## src/rtl/sap1_pkg.sv

```systemverilog
// Shared SAP-1 definitions: memory geometry and the program loader states.
package sap1_pkg;

   localparam int SAP1_ADDR_W = 4;
   localparam int SAP1_DATA_W = 8;
   localparam int SAP1_DEPTH  = 1 << SAP1_ADDR_W;

   typedef enum logic [2:0] {
      LD_IDLE,
      LD_HDR,
      LD_DATA,
      LD_CSUM,
      LD_COMMIT,
      LD_RUN,
      LD_ERR
   } ld_state_e;

   function automatic logic ld_in_frame(input ld_state_e s);
      return s inside {LD_HDR, LD_DATA, LD_CSUM, LD_COMMIT};
   endfunction

endpackage

```

## src/rtl/sap1_frame_buf.sv

```systemverilog
// 16x8 staging buffer for one loader frame: plain write port, registered read.
module sap1_frame_buf
   import sap1_pkg::*;
(
   input  logic                   clk_i,
   input  logic                   rstn_i,
   input  logic                   we,
   input  logic [SAP1_ADDR_W-1:0] waddr,
   input  logic [SAP1_DATA_W-1:0] wdata,
   input  logic                   re,
   input  logic [SAP1_ADDR_W-1:0] raddr,
   output logic [SAP1_DATA_W-1:0] rdata
);

   logic [SAP1_DATA_W-1:0] mem [SAP1_DEPTH];

   always_ff @(posedge clk_i) begin
      if (we) begin
         mem[waddr] <= wdata;
      end
   end

   always_ff @(posedge clk_i or negedge rstn_i) begin
      if (!rstn_i) begin
         rdata <= '0;
      end else if (re) begin
         rdata <= mem[raddr];
      end
   end

endmodule

```

## src/rtl/sap1_ram_loader.sv

```systemverilog
// Host-link program loader: buffers and checksums a frame, commits it to
// the SAP-1 program RAM, and holds the CPU in reset until it is done.
module sap1_ram_loader
   import sap1_pkg::*;
#(
   parameter logic [7:0] SYNC_BYTE = 8'hA5
) (
   input  logic                   clk_i,
   input  logic                   rstn_i,
   input  logic [SAP1_DATA_W-1:0] in_data_i,
   input  logic                   in_valid_i,
   output logic                   in_ready_o,
   output logic                   ram_we_o,
   output logic [SAP1_ADDR_W-1:0] ram_addr_o,
   output logic [SAP1_DATA_W-1:0] ram_wdata_o,
   output logic                   cpu_rstn_o,
   output logic                   busy_o,
   output logic                   done_o,
   output logic                   err_o
);

   ld_state_e state, state_nx;

   logic [SAP1_ADDR_W-1:0] start_q;
   logic [SAP1_ADDR_W-1:0] cnt_q;
   logic [SAP1_ADDR_W-1:0] idx_q;
   logic [SAP1_DATA_W-1:0] sum_q;
   logic [SAP1_DATA_W-1:0] sum_nx;
   logic                   last_q;
   logic                   acc;
   logic                   is_sync;
   logic                   at_last;
   logic                   buf_we;
   logic                   buf_re;

   assign acc     = in_valid_i && in_ready_o;
   assign is_sync = (in_data_i == SYNC_BYTE);
   assign sum_nx  = sum_q + in_data_i;
   assign at_last = (idx_q == cnt_q);
   assign buf_we  = acc && (state == LD_DATA);
   assign buf_re  = (state == LD_COMMIT);

   sap1_frame_buf u_buf (
      .clk_i  (clk_i),
      .rstn_i (rstn_i),
      .we     (buf_we),
      .waddr  (idx_q),
      .wdata  (in_data_i),
      .re     (buf_re),
      .raddr  (idx_q),
      .rdata  (ram_wdata_o)
   );

   always_ff @(posedge clk_i or negedge rstn_i) begin
      if (!rstn_i) begin
         state <= LD_IDLE;
      end else begin
         state <= state_nx;
      end
   end

   always_comb begin
      state_nx = state;
      unique case (state)
         LD_IDLE, LD_RUN, LD_ERR: begin
            if (acc && is_sync) state_nx = LD_HDR;
         end
         LD_HDR: begin
            if (acc) state_nx = LD_DATA;
         end
         LD_DATA: begin
            if (acc && at_last) state_nx = LD_CSUM;
         end
         LD_CSUM: begin
            if (acc) begin
               state_nx = (sum_nx == '0) ? LD_COMMIT : LD_ERR;
            end
         end
         LD_COMMIT: begin
            if (at_last) state_nx = LD_RUN;
         end
         default: state_nx = LD_IDLE;
      endcase
   end

   // idx_q indexes the buffer while filling and again while committing
   always_ff @(posedge clk_i or negedge rstn_i) begin
      if (!rstn_i) begin
         start_q <= '0;
         cnt_q   <= '0;
         idx_q   <= '0;
         sum_q   <= '0;
      end else begin
         unique case (state)
            LD_HDR: begin
               if (acc) begin
                  start_q <= in_data_i[7:4];
                  cnt_q   <= in_data_i[3:0];
                  sum_q   <= in_data_i;
                  idx_q   <= '0;
               end
            end
            LD_DATA: begin
               if (acc) begin
                  sum_q <= sum_nx;
                  idx_q <= idx_q + 4'd1;
               end
            end
            LD_CSUM: begin
               if (acc) idx_q <= '0;
            end
            LD_COMMIT: begin
               idx_q <= idx_q + 4'd1;
            end
            default: ;
         endcase
      end
   end

   always_ff @(posedge clk_i or negedge rstn_i) begin
      if (!rstn_i) begin
         in_ready_o <= 1'b1;
         ram_we_o   <= 1'b0;
         ram_addr_o <= '0;
         cpu_rstn_o <= 1'b0;
         busy_o     <= 1'b0;
         done_o     <= 1'b0;
         err_o      <= 1'b0;
         last_q     <= 1'b0;
      end else begin
         in_ready_o <= (state_nx != LD_COMMIT);
         ram_we_o   <= (state == LD_COMMIT);
         if (state == LD_COMMIT) begin
            ram_addr_o <= start_q + idx_q;
         end
         last_q     <= (state == LD_COMMIT) && at_last;
         done_o     <= last_q;
         cpu_rstn_o <= (state == LD_RUN);
         busy_o     <= ld_in_frame(state);
         err_o      <= (state == LD_ERR) && !(acc && is_sync);
      end
   end

endmodule

```

## config.mk

```make
export PLATFORM = asap7
export DESIGN_NAME = sap1_ram_loader
export DESIGN_NICKNAME = d
export VERILOG_FILES = /design/src/rtl/sap1_pkg.sv /design/src/rtl/sap1_frame_buf.sv /design/src/rtl/sap1_ram_loader.sv
export SDC_FILE = /design/constraint.sdc
export NUM_CORES = 1
export LEC_CHECK = 0
export ABC_AREA = 1
export BUFFER_PORTS_ARGS = -buffer_cell BUFx2_ASAP7_75t_R
export CORE_UTILIZATION = 55
export CORNER = BC
export DETAILED_ROUTE_END_ITERATION = 8
export PLACE_DENSITY = 0.71
export SYNTH_ARGS = -nofsm -noshare
export SYNTH_HDL_FRONTEND = slang
export SYNTH_SLANG_ARGS = --single-unit
```

## constraint.sdc

```tcl
# times in ps, capacitances in fF
create_clock -name clk_i -period 442 [get_ports clk_i]
set_clock_uncertainty 5 [all_clocks]
set_input_delay 0 -clock clk_i [delete_from_list [all_inputs] [get_ports clk_i]]
set_output_delay 0 -clock clk_i [all_outputs]
set_load 0.5 [all_outputs]
```

Word level (Yosys, flattened, before mapping)
Memories as Yosys holds them, arrays and structs flattened. A register that Yosys moved wholly into a read port is not among the register bits. Cells that the tools add are included.

Mux-type cells: 15. $add $sub $neg: 3. Reductions and logical operators: 18. Equal/unequal tests: 12.

Operators with widths (number): $mux W8 (2); $pmux W8 S2 (1); $mux W3 (5); $pmux W3 S5 (1); $pmux W4 S3 (1); $eq A3 B3 Y1 const B (3); $add A8 B8 Y8 (1); $eq A8 B8 Y1 const B (1); $logic_not A8 Y1 (1); $mux W4 (2); $eq A3 B2 Y1 const B (2); $logic_and A1 B1 Y1 (6); $reduce_and A3 Y1 (2); $add A4 B1 Y4 const B (1); $add A4 B4 Y4 (1); $eq A4 B4 Y1 (1); $ne A2 B2 Y1 const B (2); $reduce_bool A4 Y1 (1); $eq A3 B1 Y1 const B (1); $logic_not A3 Y1 (1); $ne A3 B3 Y1 const B (1); $reduce_bool A3 Y1 (1); $reduce_or A3 Y1 (1); $logic_not A1 Y1 (2); other kinds (6) (7).

Bits in registers: 34. Input bits: 11. Memories kept: 1. RAM bits: 128. Logic and storage cells: 62.

Memory list: u_buf.mem (depth 16, width 8, read ports 1, clocked after Yosys merged registers in 1, write ports 1, line sap1_frame_buf.sv:15) `logic [SAP1_DATA_W-1:0] mem [SAP1_DEPTH];`.

Longest topological paths before layout
Gate-level depths: netlist of the first run.

Depth after elaboration: 6. Gate-level depth with buffers: 12. Depth with buffers taken out: 11.

Modules after synthesis
A second synthesis of the first run with hierarchy kept.

Cell total of the unflattened synthesis: 1071. Area total of the unflattened synthesis: 135.827 sq um.

By module, submodules not included: sap1_frame_buf (area each 102.395 sq um, times used 1, cells each 826, seq. area each 40.357 sq um); sap1_ram_loader (area each 33.432 sq um, times used 1, cells each 245, seq. area each 12.889 sq um).

Least setup slack after synthesis of the first run
No wires, ideal clock.

Path kind: input port to flip-flop. Start: input in_data_i[1]. End: register in_ready_o. Stages: 12. Setup slack: 215.2 ps. Data required time: 421.6 ps. Data arrival time: 206.4 ps. Path buffers: 2. Path through: BUFx2 INVx2 BUFx2 FAx1 NOR2x1 NAND2x1 NOR2x1 OAI21x1 NOR2x1 NAND3x1 OAI21x1 NAND3x1.

Longest elaborated chain between the ends: 6. Elaborated cells between the ends (all ways): 9. Classes of those cells: 1 x add/sub; 2 x eq/ne; 4 x mux; 2 x reduce/logical.

Ends and longest elaborated chain: start, declared (line sap1_ram_loader.sv:10) `input logic [SAP1_DATA_W-1:0] in_data_i,`; $add A8 B8 Y8 (line sap1_ram_loader.sv:38) `assign sum_nx = sum_q + in_data_i;`; $logic_not A8 Y1 (line sap1_ram_loader.sv:76) `state_nx = (sum_nx == '0) ? LD_COMMIT : LD_ERR;`; $mux W2 (line sap1_ram_loader.sv:76); $mux W3 (line sap1_ram_loader.sv:75) `if (acc) begin`; $pmux W3 S5 (*) (line sap1_ram_loader.sv:64) `unique case (state)`; $ne A3 B3 Y1 (*) (line sap1_ram_loader.sv:131) `in_ready_o <= (state_nx != LD_COMMIT);`; end signal, assigned (line sap1_ram_loader.sv:131); end, declared (line sap1_ram_loader.sv:12) `output logic in_ready_o,`.

Mark *: on every way between the ends. The rest lies on a longest branch, timed or not. A chain may end at the register's enable or synchronous reset.

Final worst setup path of the first run
Start: register state[2]. End: register in_ready_o.

Longest elaborated chain between the ends: 4. Elaborated cells between the ends (all ways): 15. Classes of those cells: 7 x eq/ne; 6 x mux; 2 x reduce/logical.

Ends and longest elaborated chain: start, declared (line sap1_ram_loader.sv:22) `ld_state_e state, state_nx;`; start signal, assigned (line sap1_ram_loader.sv:58) `state <= state_nx;`; $eq A3 B3 Y1 / $logic_not A3 Y1 (equally long branches) (line sap1_ram_loader.sv:64); $reduce_or A3 Y1 (line sap1_ram_loader.sv:64); $pmux W3 S5 (*) (line sap1_ram_loader.sv:64); via state_nx[0] (line sap1_ram_loader.sv:22); $ne A3 B3 Y1 (*) (line sap1_ram_loader.sv:131).

The timed path passes the listed nets; every way through them passes the cells marked *.

==> out/metrics.cfg, run 1 <==
[setup_path]
endpoint_kind=register
cp_data_required_time_ps=488
critPathArrivalTime_ps=333
crit_path_max_incr_delay_ps=69
cp_slowest_cell=AND3x1
crit_type=reg2reg
critPathBufInv=3
critPathTopFamily=simple AND/OR/NAND/NOR gates
ff2ff_setup_slack_ps=154
cp_max_fo=16
path_cells=INVx1, AND3x1, INVx3, NAND2x1, AOI22x1, BUFx2, OAI21x1, NOR2x1, NAND3x1
cp-start-kind=register

[floorplan]
die_area_sq_um=288
core-area_sq_um=221
initial_core_util_pct=55.7
die_y_microns=17.0
std_cell_rows=55
die_w_microns=17.0
io_pins=29

[yosys]
ys_seq_area_share_pct=43.2
synth_warnings=1
syn_area_sq_um=123
postSynth.topFlopCell=DFFHQNx1
async_flop_share_pct=24.7
synth_area_per_cell_sq_um=0.129
ys_seq_elements=170
syn_inst=952
synth.distinct_cells=42

[timing]
worstMarginPinSlew_ps=181
min_period_ps=288
maxSlewViolCount=0
hold_ws_ps=0.0356
relSlewSlack_pct=43.4
fmax_mhz=3480
rsz0062_at_grt=no
finalSetupViolCount=0
fin_tns_setup_ps=0
hold_viol=0
period_share_pct=65.0

[cts]
cts.repair.resized=0
cts_tree=done
clkTransAtPathRegs_ps=17
cts_inserted_buffers=17
htreeDepth=4
cts_buffer_depth=2
clkLatencyLatePin_ps=67
cts_num_sinks=170
clk_root_buffer_cell=BUFx4

[pwr]
peakVddDrop_uv=5420
leakage_nw=76.2
pwr_density_cell_mw_per_mm2=18100

[route]
drtPass1Iterations=3
vias=7989
drt_iter0_drc=189
routed_wl_mm=2.29
route.m4.wl_microns=158
vias_per_cell=6.90
wl_per_cell_microns=1.98
remaining_drc_errors=0
m2Wirelength_microns=971
wl_m3_mm=1.13
ant_nets=0

[global_routing]
grt_pass1_wl_mm=3.60
grt_overflow=0
track_usage_pct=9.93
grt_max_degree=43
grt_pass1_vias=7068

[min_path]
worstHoldPathType=in2async

[placed_design]
hpwlAfterDp_mm=1.51
port_buffers=28
place.gp.congestion=0.567

[finish]
syn2layout_area_growth_pct=9.97
fill_cells=1201
diodes=0
nets=1048
final_layout_size_suffix_gt1_share_pct=19.1
fin_util_pct=61.2

[status]
run_status=finished clean

[flow_run]
drv_cap=0

-- power by group --
part	switching, W	internal [W]	leakage [nW]
Combinational	0.000508	0.000401	45.4
Clock	0.000283	0.000255	5.02
Sequential	0.0000995	0.000907	25.7
Total	0.000890	0.00156	76.2
-- cell usage after synthesis (5+ instances only) --
| cell | instances | share of area [%] |
|---|---|---|
| OA211x2 | 10 | 0.95 |
| XNOR2x2 | 7 | 0.91 |
| BUFx6f | 5 | 0.59 |
| DFFHQNx1 | 128 | 30 |
| XOR2x2 | 10 | 1.3 |
| BUFx2 | 26 | 1.5 |
| OA21x2 | 13 | 1.1 |
| AND3x1 | 7 | 0.50 |
| NAND2x2 | 18 | 2.1 |
| AOI21x1 | 24 | 2.3 |
| INVx2 | 7 | 0.33 |
| NAND2x1 | 17 | 1.2 |
| AO21x1 | 150 | 11 |
| AOI211x1 | 7 | 0.99 |
| NOR2x2 | 6 | 0.71 |
| NOR2x1 | 170 | 12 |
| INVx1 | 171 | 6.1 |
| DFFASRHQNx1 | 42 | 13 |
| OAI21x1 | 9 | 0.85 |
| AND2x2 | 9 | 0.64 |
| BUFx3 | 18 | 1.3 |
| AO221x1 | 15 | 1.8 |
| AO22x1 | 49 | 5.2 |
-- routing by layer --
layer  global-route usage (%)  vias to the layer above  share of wire, %
M5                       1.91                        0               1.4
M6                          0                        0                 0
M4                       1.92                       36               6.9
M1                          -                     3161                 -
M3                       20.0                      336                49
M7                          0                        -                 0
M2                       24.6                     4456                42
-- flip-flops by register name (all words and copies together) (netlist names), 3 cells and up --
signal / cells
idx_q: 4
u_buf.rdata: 8
state: 3
cnt_q: 4
u_buf.mem: 128
ram_addr_o: 4
start_q: 4
sum_q: 8
-- worst min-delay path, cell delays in order --
cell and delay (ps):
BUFx2 10, BUFx2 11, BUFx2 11, BUFx2 12
BUFx2 51
-- layout make-up --
type                       instances  area [sq um]  area share [%]
multi-input combinational        547          57.1            42.1
sequential                       170          53.2            39.3
inverter                         183          8.27            6.10
timing repair buffer              73          5.35            3.95
clock buffer                      18          3.48            2.57
tap                              110          3.21            2.37
clock inverter                    14          3.03            2.24
tie                               42          1.84            1.36
-- metrics by stage --
stage	total power, W	setup slack, ps	area, sq um	cells
after floorplan	0.00181	215	125	993
after global placement	0.00190	172	126	1082
after detailed placement	0.00191	169	126	1082
after CTS	0.00246	157	136	1157
after global routing	0.00253	145	136	1157
final	0.00245	154	136	1157
-- path summary, 6_finish.rpt --
check / from / endpoint / cells after the start
max: state[2] / in_ready_o / 9
min reg2reg: last_q / done_o / 1
min in group clk_i: in_data_i[3] / u_buf.mem[0][3] / 5
max in group asynchronous: rstn_i / in_ready_o / 5
max reg2reg: state[2] / in_ready_o / 9
min: rstn_i / sum_q[1] / 5
-- cell usage in the layout (no fill, tap or decap), drive strengths merged, types with 2 or more instances in the layout --
cell type    n
DFFHQN     128
MAJ          2
AND2         9
NAND3        2
XNOR2        7
INV        191
NAND2       35
AOI211       7
TIEHI       42
AO221       15
OA211       10
AND3        11
AO21       150
XOR2        10
BUF         91
OR2          3
CKINVDC      6
DFFASRHQN   42
OAI22        2
AOI22        3
OA21        13
FA           3
AO22        49
AOI21       24
OAI21        9
NOR2       176
OR4          2
-- what timing repair did --
| item | 4_1_cts | 5_1_grt |
|---|---|---|
| hold endpoints to repair | 146 | 0 |
| setup buffers | 0 | 0 |
| hold buffers | 43 | 0 |
-- kinds of logic (layout without fill, tap and decap cells) --
kind of cell / count (synthesis) / in the layout / share of synthesized area [%]
compound gates: 285 / 285 / 24.7
simple gates: 240 / 240 / 18.7
buf+inv: 234 / 288 / 10.4
flops: 170 / 170 / 43.2
xor+xnor: 17 / 17 / 2.21
fa+ha+maj: 5 / 5 / 0.710
other cells: 1 / 42 / 0.0355
Note: power is estimated with default switching activity, not from simulation.
==> run 2, diff against run 1 <==
Settings changed: PLACE_DENSITY 0.71 to 0.74.
Clock period 442 ps to 230 ps, I/O delays scaled along.
==> run 2 against run 1 <==
  * Register-to-register slack worse by 150 ps
  * Clock power is 86% higher
  * Critical path depth is 2 higher
  * Total power is 95% higher
  * Flip-flop and latch count stayed put
  * Cell count is 2.5% higher
  * Sequential share of layout area is 0.82 points lower
  * Routed wire length is 0.31% lower
==> out/metrics.cfg, run 2 (synthesis gave the netlist of run 1 again) <==
[status]
run_status=finished clean

[setup_path]
endpoint_kind=register
crit_top_cell=NOR2x1
cp_slowest_cell=FAx1
critPathBufInv=1  ; -2
cp_max_fo=2  ; -14
cp_data_required_time_ps=273  ; -215 ps
path_cells=INVx1, NAND2x1, FAx1, NOR2x1, NAND2x1, NOR2x1, OAI21x1, NOR2x1, NAND3x1, OAI21x1, NAND3x1
critPathTopFamily=simple AND/OR/NAND/NOR gates
crit_type=reg2reg
critPathArrivalTime_ps=269  ; -64 ps
cp-start-kind=register
crit_path_max_incr_delay_ps=45  ; -24 ps

[finish]
layout_common_cells=INVx1, NOR2x1, AO21x1, DFFHQNx1, BUFx2
largest_reg_flops=128  ; unchanged
final_layout_size_suffix_gt1_share_pct=21.3  ; +2.2 points
fill_cells=1195  ; -0.50%
layout_commonest_cell=INVx1
stdcell_area_sq_um=138  ; +2.1%
largestRegisters=u_buf.mem (128), sum_q (8), u_buf.rdata (8)
regMostFlops=u_buf.mem
syn2layout_area_growth_pct=12.3
nets=1078  ; +2.9%
diodes=0  ; unchanged

[placed_design]
port_buffers=28  ; unchanged
place.gp.congestion=0.572  ; +0.94%
place_area_sq_um=129  ; +2.2%
hpwlAfterDp_mm=1.54  ; +2.3%

[timing]
relSlewSlack_pct=71.8  ; +28 points
hold_viol=0  ; unchanged
maxSlewViolCount=0  ; unchanged
min_period_ps=226  ; -61.4 ps
worstMarginPinSlew_ps=90.3  ; -90.7 ps
period_share_pct=98.3  ; +33 points
fmax_mhz=4420  ; +27%
rsz0062_at_grt=yes
finalSetupViolCount=0  ; unchanged
fin_tns_setup_ps=0  ; unchanged

[min_path]
worstHoldPathType=in2reg

[cts]
clkTransAtPathRegs_ps=14  ; -2 ps
cts_buffer_depth=2  ; unchanged
htreeDepth=4  ; unchanged
cts.repair.resized=0  ; unchanged
cts_num_sinks=170  ; unchanged
cts_tree=done
cts_inserted_buffers=17  ; unchanged
clkLatencyLatePin_ps=66  ; about the same
clk_root_buffer_cell=BUFx4

[route]
route.m4.wl_microns=219  ; +39%
m2Wirelength_microns=914  ; -5.9%
vias_per_cell=6.84  ; -0.93%
wl_per_cell_microns=1.92  ; -2.7%
drtPass1Iterations=4  ; +1
drt_iter0_drc=134  ; -29%
ant_nets=0  ; unchanged
vias=8113  ; +1.6%
routed_wl_mm=2.28  ; -0.31%
remaining_drc_errors=0  ; unchanged
wl_m3_mm=1.10  ; -2.7%

[floorplan]
die_w_microns=17.0  ; unchanged
initial_core_util_pct=55.7  ; unchanged
std_cell_rows=55  ; unchanged
io_pins=29  ; unchanged
die_y_microns=17.0  ; unchanged
core-area_sq_um=221  ; unchanged
die_area_sq_um=288  ; unchanged

[global_routing]
grt_overflow=0  ; unchanged
grt_max_degree=38  ; -12%
track_usage_pct=9.88  ; -0.047 points
grt_pass1_vias=7159  ; +1.3%
grt_pass1_wl_mm=3.60  ; unchanged

[pwr]
leakage_nw=78.5  ; +3.1%
pwr_density_cell_mw_per_mm2=34500  ; +91%
peakVddDrop_uv=11700  ; +120%

[flow_run]
drv_cap=0  ; unchanged

-- run 2: changes by cell type in the layout (fill, tap and decap cells not counted), sizes merged --
cell / delta
INV: -1
CKINVDC: +1
BUF: +29
-- run 2: repair_timing --
item,4_1_cts,5_1_grt
pin swaps,1,2
setup buffers,1,0
endpoints found under the setup margin,1,2
hold buffers,42,1
endpoints found under the hold margin,108,1
-- run 2: worst reg2reg max path, delay by kind of cell, from the launching register on --
kind / cells / stage delay (ps)
AND/OR/NAND/NOR: 7 / 85
adder cells (fa/ha/maj): 1 / 45
flip-flops: 1 / 44
AO/OA/AOI/OAI: 2 / 20
buffers and inverters: 1 / 11
-- run 2: final cells by class --
| cell class | instances | area [sq um] | area share, % |
|---|---|---|---|
| sequential | 170 | 53.2 | 38.5 |
| inverter | 183 | 8.27 | 5.97 |
| clock inverter | 14 | 3.16 | 2.29 |
| multi-input combinational | 547 | 57.1 | 41.3 |
| tie | 42 | 1.84 | 1.33 |
| tap | 110 | 3.21 | 2.32 |
| timing repair buffer | 103 | 8.21 | 5.93 |
| clock buffer | 17 | 3.37 | 2.43 |
-- run 2: final timing paths --
kind | start | endpoint | slack, ps | depth (start not counted)
max reg2reg | sum_q[0] | in_ready_o | 4 | 11
min | in_data_i[2] | sum_q[2] | 3 | 5
max in group asynchronous | rstn_i | sum_q[0] | 169 | 8
min in group asynchronous | rstn_i | sum_q[3] | 8 | 8
max | sum_q[0] | in_ready_o | 4 | 11
min reg2reg | last_q | done_o | 24 | 1
-- run 2: per-stage QoR --
stage                     hold WS [ps]  utilization [%]  cells  total power (W)  setup WS [ps]
after floorplan                  -30.8                -    993          0.00349           3.23
after global placement           -2.95             58.1   1111          0.00374           6.23
after detailed placement         -2.94             58.1   1111          0.00376           3.07
after CTS                        0.142             62.5   1185          0.00478           2.22
after global routing             0.446             62.5   1186          0.00492          -4.57
final                             3.00             62.5   1186          0.00478           3.91
-- run 2: per-layer routing --
layer	GRT usage, %	up-vias	share of wire (%)
M1	-	3220	-
M2	24.7	4444	40
M3	19.2	400	48
M4	2.21	49	9.6
M5	2.38	0	2.2
M6	0	0	0
M7	0	-	0
-- run 2: report_power, final --
part | switching (W) | internal (W)
registers | 0.000171 | 0.00174
logic | 0.00101 | 0.000852
clock network | 0.000526 | 0.000475
==> run 3, diff against run 2 <==
Settings changed: CTS_BUF_LIST set to BUFx16f_ASAP7_75t_R, PLACE_DENSITY 0.74 to 0.71.
Clock period 230 ps to 270 ps, I/O delays scaled along.
==> run 3 against run 2 <==
  * Flip-flop and latch count unchanged
  * Die area is the same
  * Total power is 9.7% lower
  * Sequential power decreased by 15%
  * Clock power up 15%
  * Utilization increased by 0.059 points
==> out/metrics.cfg, run 3 (synthesis gave the netlist of run 1 again) <==
[setup_path]
reg2reg_to=sum_q[0]
endpoint_kind=register
cp-start-kind=register
reg2reg_depth=8  ; -3
crit_type=reg2reg
critPathArrivalTime_ps=265  ; -5 ps
cp_data_required_time_ps=297  ; +24 ps
cp_max_fo=10  ; +8
r2r_start=state[1]
ff2ff_setup_slack_ps=33  ; +29 ps

[floorplan]
die_y_microns=17.0  ; unchanged
std_cell_rows=55  ; unchanged
core-area_sq_um=221  ; unchanged
initial_core_util_pct=55.7  ; unchanged
io_pins=29  ; unchanged
die_w_microns=17.0  ; unchanged
die_area_sq_um=288  ; unchanged

[route]
ant_nets=0  ; unchanged
remaining_drc_errors=0  ; unchanged
vias=7929  ; -2.3%
drt_iter0_drc=224  ; +67%
drtPass1Iterations=3  ; -1
routed_wl_mm=2.33  ; +1.9%
wl_per_cell_microns=2.00  ; +4.1%
vias_per_cell=6.83  ; -0.16%

[pwr]
pwr_density_cell_mw_per_mm2=31100  ; -9.8%
total_power_w=0.00432  ; -9.7%
leakage_nw=79.2  ; +0.84%
peakVddDrop_uv=10200  ; -13%

[timing]
relSlewSlack_pct=51.7  ; -20 points
finalSetupViolCount=0  ; unchanged
hold_ws_ps=4.89  ; +1.89 ps
maxSlewViolCount=0  ; unchanged
period_share_pct=87.8  ; -10 points
fin_tns_setup_ps=0  ; unchanged
rsz0062_at_grt=no
hold_viol=0  ; unchanged
worstMarginPinSlew_ps=155  ; +64.4 ps
fmax_mhz=4220  ; -4.7%
min_period_ps=237  ; +11.1 ps
setup_ws_ps=32.8  ; +28.9 ps

[global_routing]
grt_pass1_wl_mm=3.67  ; +1.9%
grt_overflow=0  ; unchanged
track_usage_pct=10.1  ; +0.24 points
grt_max_degree=42  ; +11%
grt_pass1_vias=7235  ; +1.1%

[min_path]
worstHoldPathType=in2reg
hold_end=sum_q[4]
hold_depth=5  ; unchanged
holdCritStartpoint=in_data_i[4]

[placed_design]
port_buffers=28  ; unchanged
place_ws_ps=37.5  ; +34.4 ps
hpwlAfterDp_mm=1.52  ; -1.4%
place.gp.congestion=0.568  ; -0.75%

[finish]
largest_reg_flops=128  ; unchanged
nets=1052  ; -2.4%
regMostFlops=u_buf.mem
syn2layout_area_growth_pct=12.4  ; about the same
layout_commonest_cell=INVx1
layout_common_cells=INVx1, NOR2x1, AO21x1, DFFHQNx1, BUFx2
diodes=0  ; unchanged
fin_util_pct=62.6  ; about the same
largestRegisters=u_buf.mem (128), sum_q (8), u_buf.rdata (8)
final_layout_size_suffix_gt1_share_pct=19.4  ; -1.9 points

[cts]
htreeDepth=4  ; unchanged
cts_buffer_depth=2  ; unchanged
clk_root_buffer_cell=BUFx16f
clkTransAtPathRegs_ps=15  ; about the same
cts_tree=done
cts_num_sinks=170  ; unchanged
cts_inserted_buffers=17  ; unchanged
clkLatencyLatePin_ps=48  ; -17 ps

[flow_run]
drv_cap=0  ; unchanged

[status]
run_status=finished clean

## run 3: cell count changes in the layout (fill, tap and decap cells not counted), sizes merged
cell | previous run | this run
BUF | 120 | 94
CKINVDC | 7 | 8
## run 3: worst max-delay path by stage
| stage | startpoint | slack, ps | depth (start not counted) | end |
|---|---|---|---|---|
| 4_1_cts | sum_q[0] | 31 | 11 | in_ready_o |
| 6_report | state[1] | 33 | 8 | sum_q[0] |
| 3_3_place_gp | sum_q[0] | 40 | 11 | in_ready_o |
| 2_1_floorplan | in_data_i[1] | 43 | 12 | in_ready_o |
| 5_1_grt | sum_q[0] | 21 | 11 | in_ready_o |
| 3_5_place_dp | sum_q[0] | 37 | 11 | in_ready_o |
## run 3: worst max-delay path, stage by stage (launching register included)
cell,delay (ps)
DFFASRHQNx1,55
INVx1,18
AND3x2,40
NAND2x2,18
INVx2,13
NOR2x2,17
INVx3,16
OA211x2,22
AO21x1,12
## run 3: cell type report
type                       instances  area, sq um
fill                            1183         82.8
multi-input combinational        547         57.1
sequential                       170         53.2
inverter                         183         8.27
timing repair buffer              77         5.95
clock buffer                      17         5.45
clock inverter                    15         3.47
tap                              110         3.21
tie                               42         1.84
## run 3: repair_timing
| action | 4_1_cts | 5_1_grt |
|---|---|---|
| hold buffers | 30 | 0 |
| setup endpoints to repair | 0 | 0 |
| setup buffers | 0 | 0 |
| gates resized for setup | 0 | 0 |
| endpoints found under the hold margin | 65 | 0 |
## run 3: power by group
group	switching, W	internal [W]
Sequential	0.000152	0.00149
Clock	0.000512	0.000635
Combinational	0.000847	0.000680
## run 3: through the flow
step                instances  instance area [sq um]
global route             1161                    139
floorplan                 993                    125
global placement         1099                    127
CTS                      1161                    139
finish                   1161                    139
detailed placement       1099                    127
## run 3: per-layer routing
| layer | wire length (microns) | global-route usage, % | vias up |
|---|---|---|---|
| M1 | - | - | 3169 |
| M2 | 945 | 24.3 | 4385 |
| M3 | 1160 | 20.8 | 347 |
| M4 | 189 | 2.60 | 28 |
| M5 | 30 | 1.61 | 0 |
| M6 | 0 | 0 | 0 |
| M7 | 0 | 0 | - |
